**config.mk**
```make
export PLATFORM = asap7
export DESIGN_NAME = miller_frame_encoder
export DESIGN_NICKNAME = d
export VERILOG_FILES = /design/src/rtl/miller_frame_encoder.sv
export SDC_FILE = /design/constraint.sdc
export NUM_CORES = 1
export LEC_CHECK = 0
export BUFFER_PORTS_ARGS = -buffer_cell BUFx2_ASAP7_75t_R
export CAP_MARGIN = 30
export CORE_MARGIN = 3
export CORE_UTILIZATION = 35
export CORNER = BC
export CTS_CLUSTER_SIZE = 24
export DETAILED_ROUTE_END_ITERATION = 10
export PLACE_DENSITY_LB_ADDON = 0.25
export SYNTH_ARGS = -nofsm -noshare
export SYNTH_HDL_FRONTEND = slang
export SYNTH_SLANG_ARGS = --single-unit
```
**constraint.sdc**
```tcl
# times in ps, capacitances in fF
create_clock -name clk2x -period 480 [get_ports clk2x]
set_input_delay 144 -clock clk2x [delete_from_list [all_inputs] [get_ports clk2x]]
set_output_delay 144 -clock clk2x [all_outputs]
set_load 3 [all_outputs]
```
**src/rtl/miller_frame_encoder.sv**
```systemverilog
// miller_frame_encoder: Miller (delay-modulation) line encoder.
// Accepts words over valid/ready, prepends a preamble, serialises MSB-first
// and drives a Miller-coded level at a programmable half-bit rate.
// Optional feature macro: MILLER_PARITY_EN appends an even-parity bit per word.
module miller_frame_encoder #(
  parameter int                       DATA_W        = 8,
  parameter int                       PREAMBLE_BITS = 8,
  parameter logic [PREAMBLE_BITS-1:0] PREAMBLE      = 8'hAA,
  parameter int                       HALF_DIV      = 1,
  parameter logic                     IDLE_LEVEL    = 1'b0
) (
  input  logic              clk2x,
  input  logic              rst,
  input  logic              s_valid,
  output logic              s_ready,
  input  logic [DATA_W-1:0] s_data,
  input  logic              s_last,
  output logic              dout,
  output logic              dout_en,
  output logic              busy,
  output logic              err_underrun
);

  localparam int MAXB  = (DATA_W > PREAMBLE_BITS) ? DATA_W : PREAMBLE_BITS;
  localparam int CNT_W = $clog2(MAXB + 1);
  localparam int DIV_W = $clog2(HALF_DIV + 1);

`ifdef MILLER_PARITY_EN
  typedef enum logic [1:0] {ST_IDLE, ST_PRE, ST_DATA, ST_PAR} state_t;
`else
  typedef enum logic [1:0] {ST_IDLE, ST_PRE, ST_DATA} state_t;
`endif

  state_t                   state_q, state_d;
  logic [DIV_W-1:0]         div_q, div_d;
  logic                     half_q, half_d;      // 0: first half, 1: second half
  logic [CNT_W-1:0]         bit_cnt_q, bit_cnt_d;
  logic                     prev_q, prev_d;      // last bit fully or half sent
  logic                     dout_q, dout_d;
  logic                     dout_en_q, dout_en_d;
  logic                     err_q, err_d;
  logic [DATA_W-1:0]        sr_q, sr_d;
  logic [PREAMBLE_BITS-1:0] pre_sr_q, pre_sr_d;
  logic                     last_q, last_d;
`ifdef MILLER_PARITY_EN
  logic                     par_q, par_d;
`endif

  logic                     tick;
  logic                     cur_bit;
  logic                     nxt_bit;
  logic                     adv;
  logic                     word_end;
  logic                     ready_raw;
  logic [PREAMBLE_BITS-1:0] pre_shift;
  logic [DATA_W-1:0]        sr_shift;

  // Next-state, Miller level and handshake logic
  always_comb begin
    state_d   = state_q;
    div_d     = div_q;
    half_d    = half_q;
    bit_cnt_d = bit_cnt_q;
    prev_d    = prev_q;
    dout_d    = dout_q;
    dout_en_d = dout_en_q;
    err_d     = 1'b0;
    sr_d      = sr_q;
    pre_sr_d  = pre_sr_q;
    last_d    = last_q;
`ifdef MILLER_PARITY_EN
    par_d     = par_q;
`endif
    ready_raw = 1'b0;
    nxt_bit   = 1'b0;
    adv       = 1'b0;
    word_end  = 1'b0;
    tick      = (div_q == DIV_W'(HALF_DIV - 1));
    pre_shift = pre_sr_q << 1;
    sr_shift  = sr_q << 1;

    case (state_q)
      ST_PRE:  cur_bit = pre_sr_q[PREAMBLE_BITS-1];
      ST_DATA: cur_bit = sr_q[DATA_W-1];
`ifdef MILLER_PARITY_EN
      ST_PAR:  cur_bit = par_q;
`endif
      default: cur_bit = 1'b0;
    endcase

    case (state_q)
      ST_IDLE: begin
        ready_raw = 1'b1;
        if (s_valid) begin
          sr_d      = s_data;
          last_d    = s_last;
`ifdef MILLER_PARITY_EN
          par_d     = ^s_data;
`endif
          pre_sr_d  = PREAMBLE;
          state_d   = ST_PRE;
          bit_cnt_d = '0;
          half_d    = 1'b0;
          dout_en_d = 1'b1;
          dout_d    = dout_q ^ (~PREAMBLE[PREAMBLE_BITS-1] & ~prev_q);
        end
      end
      default: begin
        if (!tick) begin
          div_d = div_q + DIV_W'(1);
        end else begin
          div_d = '0;
          if (!half_q) begin
            // Mid-bit: a one toggles the line
            half_d = 1'b1;
            dout_d = dout_q ^ cur_bit;
            prev_d = cur_bit;
          end else begin
            half_d    = 1'b0;
            bit_cnt_d = bit_cnt_q + CNT_W'(1);
            adv       = 1'b1;
            case (state_q)
              ST_PRE: begin
                pre_sr_d = pre_shift;
                if (bit_cnt_q == CNT_W'(PREAMBLE_BITS - 1)) begin
                  state_d   = ST_DATA;
                  bit_cnt_d = '0;
                  nxt_bit   = sr_q[DATA_W-1];
                end else begin
                  nxt_bit = pre_shift[PREAMBLE_BITS-1];
                end
              end
              ST_DATA: begin
                if (bit_cnt_q == CNT_W'(DATA_W - 1)) begin
`ifdef MILLER_PARITY_EN
                  state_d = ST_PAR;
                  nxt_bit = par_q;
`else
                  word_end = 1'b1;
`endif
                end else begin
                  sr_d    = sr_shift;
                  nxt_bit = sr_shift[DATA_W-1];
                end
              end
`ifdef MILLER_PARITY_EN
              ST_PAR: word_end = 1'b1;
`endif
              default: ;
            endcase

            if (word_end) begin
              adv       = 1'b0;
              ready_raw = ~last_q;
              if (!last_q && s_valid) begin
                // Back-to-back word: continue without a line gap
                sr_d      = s_data;
                last_d    = s_last;
`ifdef MILLER_PARITY_EN
                par_d     = ^s_data;
`endif
                state_d   = ST_DATA;
                bit_cnt_d = '0;
                adv       = 1'b1;
                nxt_bit   = s_data[DATA_W-1];
              end else begin
                state_d   = ST_IDLE;
                div_d     = '0;
                half_d    = 1'b0;
                bit_cnt_d = '0;
                prev_d    = 1'b1;
                dout_d    = IDLE_LEVEL;
                dout_en_d = 1'b0;
                err_d     = ~last_q;
              end
            end

            // Bit boundary: two consecutive zeros toggle the line
            if (adv) begin
              dout_d = dout_q ^ (~nxt_bit & ~prev_q);
            end
          end
        end
      end
    endcase
  end

  // Control state with synchronous reset
  always_ff @(posedge clk2x) begin
    if (rst) begin
      state_q   <= ST_IDLE;
      div_q     <= '0;
      half_q    <= 1'b0;
      bit_cnt_q <= '0;
      prev_q    <= 1'b1;
      dout_q    <= IDLE_LEVEL;
      dout_en_q <= 1'b0;
      err_q     <= 1'b0;
    end else begin
      state_q   <= state_d;
      div_q     <= div_d;
      half_q    <= half_d;
      bit_cnt_q <= bit_cnt_d;
      prev_q    <= prev_d;
      dout_q    <= dout_d;
      dout_en_q <= dout_en_d;
      err_q     <= err_d;
    end
  end

  // Word and preamble shift registers; only read once loaded
  always_ff @(posedge clk2x) begin
    sr_q     <= sr_d;
    pre_sr_q <= pre_sr_d;
    last_q   <= last_d;
`ifdef MILLER_PARITY_EN
    par_q    <= par_d;
`endif
  end

  assign s_ready      = ready_raw & ~rst;
  assign dout         = dout_q;
  assign dout_en      = dout_en_q;
  assign busy         = (state_q != ST_IDLE);
  assign err_underrun = err_q;

endmodule

```
==> metrics.yaml, run 1 <==
clocking:
  clk_latency_ps: 39
  cts_root_buf: "BUFx2"
  holdBufCountCts: 0
  cts_tree: "built"
  cts_resized: 0
  clockBufferDepth: 2
  clkSlewWorstSetupHoldPaths_ps: 36
  clkSinkCount: 27
  htree_levels: 1
  cts_setup_buffers: 0
  cts_buffers: 3
setup_path:
  crit_arrival_ps: 226
  r2r_slack_ps: 239
  r2r_end: "sr_q[0]"
  critPathKind: "primary input to primary output"
  cp-end-kind: "primary output"
  crit_end: "s_ready"
  startpoint: "rst"
  cp.required_ps: 336
  r2r_cells: 5
  rr_startpoint: "state_q[1]"
  critPathMaxFanout: 10
  start_kind: "primary input"
timing:
  holdWs_ps: 36.9
  slew_violations: 0
  setup_viol: 0
  max_freq_ghz: 2.70
  rsz0062_at_grt: "no"
  final.setup_skew_ps: 3.40
  finalCritPeriodShare_pct: 77.1
  period_needed_ps: 370
  hold_viol_final: 0
  final.setup.tns_ps: 0
  worst-slew-pin-transition_ps: 80.0
  maxSlewHeadroom_pct: 75.0
  setup_ws_ps: 110
yosys:
  ys_seq_area_share_pct: 40.4
  synth_nets: 155
  synth_common_cells: "DFFHQNx1, INVx1, AOI22x1, OA21x2"
  ys_ff_latch: 27
  postSynth.asyncResetShare_pct: 0
  netlist_area_um2: 19.5
  synth_area_leader_cell: "DFFHQNx1"
  yosysWarnings: 1
  synth_cell_type_count: 28
  synth_flop_cell: "DFFHQNx1"
  yosysMostFrequentCell: "DFFHQNx1"
  synth_area_leaders: "DFFHQNx1, AOI22x1, OA21x2"
  avgSynthCellArea_um2: 0.136
  synthCells: 143
  synth_top_area_share_pct: 40.4
run_status:
  outcome: "completed"
global_routing:
  grt_overflow: 0
  use_m3_pct: 4.21
  grt_pass1_vias: 1232
  grt_util_m2_pct: 5.77
  grt.total_usage_pct: 2.53
  grtUsagem4_pct: 1.87
  grt_pass1_wl_um: 596
  grt_max_degree: 17
  busiest_layer: "M2"
floorplanning:
  fp.dieH_um: 13.5
  chipWidth_um: 13.5
  std_cell_rows: 26
  design.die.area_um2: 181
  core_area_um2: 51.9
  start_util_pct: 37.5
  pin_count: 17
layout:
  area_growth_pct: 14.7
  fin_nets: 170
  n_fill_cell: 265
  antenna_cells: 0
  stdcell_area_um2: 22.4
  drive_above_1_share_pct: 27.4
placed_design:
  place_ws_ps: 112
  io_buffers: 16
  place.gp.congestion: 0.497
  hpwl_um: 288
  dpl_cell_area_um2: 21.7
power_and_ir_drop:
  power.switching_w: 0.0000573
  pwr-share-seq_pct: 52.0
  peakVddDrop_uv: 2760
  power_frac_comb_pct: 17.5
  switching_share_pct: 27.2
  internal_power_w: 0.000154
  power_leakage_nw: 12.0
  p_per_area_nw_per_um2: 9430
  p_clk_share_pct: 30.5
  p_total_w: 0.000211
route:
  drt_iter0_drc: 53
  wl_m2_um: 160
  ant_nets: 0
  drtPass1Iterations: 2
  wl_per_cell_um: 1.78
  dr_wl_m3_um: 161
  m4_length_um: 44
  vias_per_cell: 6.33
  wl_um: 373
  vias: 1322
  drc: 0
hold_path:
  hold_class: "register to register"
  min-delay-start: "sr_q[4]"
  holdPathStages: 1
run:
  cap_violations: 0
[critical path, stage by stage]
cell	delay (ps)
BUFx2	25
INVx1	20
OA21x2	18
BUFx2	16
[how the worst min path moves through the flow]
stage | end | slack [ps]
2_1_floorplan | sr_q[1] | 34
3_3_place_gp | sr_q[5] | 34
3_5_place_dp | sr_q[4] | 35
4_1_cts | sr_q[4] | 37
5_1_grt | sr_q[1] | 39
6_report | sr_q[4] | 37
[area by class of cell]
class                           instances  area [um^2]  area share (%)
Timing Repair Buffer                   16         1.17            5.22
Clock buffer                            4        0.656            2.94
Tap cell                               52         1.52            6.78
Multi-Input combinational cell         89         10.2            45.7
Inverter                               21        0.919            4.11
Sequential cell                        27         7.87            35.2
[power by group through the flow]
stage	Clock, W	Combinational, W	Sequential (W)
after floorplan	0	0.0000323	0.000111
after global placement	0	0.0000364	0.000113
after detailed placement	0	0.0000369	0.000113
after CTS	0.0000650	0.0000371	0.000110
after global routing	0.0000670	0.0000388	0.000110
final	0.0000643	0.0000369	0.000110
[flip-flops by register name, summed over array words and instances, names as in the netlist]
signal and cells:
bit_cnt_q 4, prev_q 1, state_q 2, pre_sr_q 7
dout 1, sr_q 8, last_q 1, half_q 1
dout_en 1, err_underrun 1
[placed cells by master, fill, tap and decap left out]
cell type,instances
DFFHQNx1,27
INVx1,21
BUFx2,19
OA21x2,10
AOI22x1,10
AND3x1,7
AO21x1,7
AO22x1,7
OR3x1,7
NAND2x1,6
NOR2x1,6
AND4x2,3
AND2x2,3
AOI211x1,3
AO32x1,3
OAI22x1,3
AOI21x1,3
OAI21x1,2
AND2x4,1
NOR3x2,1
NAND2x2,1
XNOR2x2,1
AO221x1,1
AOI221x1,1
OR2x2,1
OR4x2,1
OR3x4,1
BUFx24,1
[kinds of logic (layout without fill, tap and decap cells)]
kind of cell	after synthesis	in the layout	synth area share (%)
AOI/OAI and AO/OA	50	50	32.1
and+or+nand+nor	38	38	19.5
DFF	27	27	40.4
buffers and inverters	27	41	7.11
xor gates and xnor gates	1	1	0.823
[metrics by stage]
stage,utilization [%],std cells
final,43.0,209
after global routing,43.0,209
after CTS,43.0,209
after detailed placement,41.8,205
after global placement,41.8,205
after floorplan,-,143
[per-layer routing]
layer | share of wire (%) | vias up
M3 | 43 | 60
M2 | 43 | 715
M6 | 0 | 0
M5 | 1.9 | 0
M4 | 12 | 12
M1 | - | 535
M7 | 0 | -
Note: power is estimated with default switching activity, not from simulation.
==> run 2, diff against run 1 <==
==> constraint.sdc (replaced) <==
# times in ps, capacitances in fF
create_clock -name clk2x -period 390 [get_ports clk2x]
set_input_delay 117 -clock clk2x [delete_from_list [all_inputs] [get_ports clk2x]]
set_output_delay 117 -clock clk2x [all_outputs]
set_load 3 [all_outputs]
==> run 2 against run 1 <==
Net effect:
- die area unchanged
- clock power fell by 31%
- sequential share of layout area increased by 0.58 points
- non-clock buffer count unchanged
- largest cell class unchanged
- largest power group unchanged
==> metrics.yaml, run 2 (synthesis gave the netlist of run 1 again) <==
route:
  drtPass1Iterations: 2
  ant_nets: 0
  m4_length_um: 47
  wl_m2_um: 146
  drc: 0
  dr_wl_m3_um: 153
  drt_iter0_drc: 39
  vias_per_cell: 6.39
  vias: 1335
  wl_per_cell_um: 1.71
  wl_um: 357
  top_layer_used: "M5"
global_routing:
  grt.total_usage_pct: 2.40
  grt_overflow: 0
  grt_pass1_vias: 1199
  grt_max_degree: 17
  grt_pass1_wl_um: 571
timing:
  maxSlewHeadroom_pct: 75.6
  holdWs_ps: 36.4
  final.setup_skew_ps: 4.50
  max_freq_ghz: 3.01
  rsz0062_at_grt: "no"
  final.setup.tns_ps: 0
  slew_violations: 0
  setup_viol: 0
  finalCritPeriodShare_pct: 85.3
  worst-slew-pin-transition_ps: 78.2
  period_needed_ps: 333
  hold_viol_final: 0
clocking:
  clkSinkCount: 27
  clockBufferDepth: 2
  htree_levels: 1
  holdBufCountCts: 0
  cts_resized: 0
  cts_tree: "built"
  clkSlewWorstSetupHoldPaths_ps: 33
  cts_root_buf: "BUFx2"
  cts_setup_buffers: 0
  clk_latency_ps: 38
  cts_buffers: 3
layout:
  regMostFlops: "sr_q"
  drive_above_1_share_pct: 27.4
  n_fill_cell: 251
  stdcell_area_um2: 22.0
  post-route-util_pct: 42.3
  fin_nets: 170
  area_growth_pct: 12.9
  antenna_cells: 0
  reg_top3: "sr_q (8), pre_sr_q (7), bit_cnt_q (4)"
  layout_commonest_cell: "DFFHQNx1"
  layout_common_cells: "DFFHQNx1, INVx1, BUFx2, OA21x2, AOI22x1"
  largest_reg_flops: 8
power_and_ir_drop:
  p_total_w: 0.000224
  peakVddDrop_uv: 1910
  p_per_area_nw_per_um2: 10200
  power_leakage_nw: 11.6
setup_path:
  cp.required_ps: 273
  start_kind: "register"
  critPathMaxFanout: 12
  critPathKind: "register to primary output"
  r2r_slack_ps: 157
  crit_arrival_ps: 216
  cp-end-kind: "primary output"
placed_design:
  dpl_cell_area_um2: 21.7
  place.gp.congestion: 0.521
  hpwl_um: 288
  io_buffers: 16
floorplanning:
  core_area_um2: 51.9
  std_cell_rows: 26
  design.die.area_um2: 181
  fp.dieH_um: 13.5
  pin_count: 17
  chipWidth_um: 13.5
  start_util_pct: 37.5
hold_path:
  hold_class: "register to register"
run_status:
  outcome: "completed"
run:
  cap_violations: 0
run 2: cell count changes in the layout (fill, tap and decap cells not counted):
| cell | delta |
|---|---|
| BUFx2 | +1 |
| BUFx24 | -1 |
run 2: through the flow:
step	setup WS [ps]	cells
after floorplan	94.2	143
after global placement	77.8	205
after detailed placement	75.5	205
after CTS	56.9	209
after global routing	49.9	209
final	57.3	209
run 2: area by class of cell:
type                            count  area, um^2  share of cell area, %
Timing Repair Buffer               16        1.17                   5.31
Sequential cell                    27        7.87                   35.8
Tap cell                           52        1.52                   6.90
Multi-Input combinational cell     89        10.2                   46.5
Clock buffer                        4       0.292                   1.33
Inverter                           21       0.919                   4.18
run 2: worst paths after layout:
path | to | start | cells after the start
worst max-delay path | s_ready | state_q[1] | 5
worst min-delay path | sr_q[2] | sr_q[2] | 1
worst max register to register | sr_q[0] | state_q[1] | 5
worst min register to register | sr_q[2] | sr_q[2] | 1
run 2: routing by layer:
metal,vias up,global-route usage [%]
M7,-,0
M6,0,0
M5,0,0.736
M4,12,1.62
M3,71,3.99
M2,717,5.43
M1,535,-
run 2: power breakdown:
| part | switching [W] | leakage (nW) | internal (W) |
|---|---|---|---|
| Combinational | 0.0000243 | 7.36 | 0.0000209 |
| Clock | 0.0000305 | 0.174 | 0.0000138 |
| Sequential | 0.0000119 | 4.09 | 0.000123 |
| Total | 0.0000667 | 11.6 | 0.000158 |
run 2: critical path: stages (launching register included):
cell	delay (ps)
DFFHQNx1	67
INVx1	22
AND4x2	33
AND3x1	22
OA21x2	17
BUFx2	16
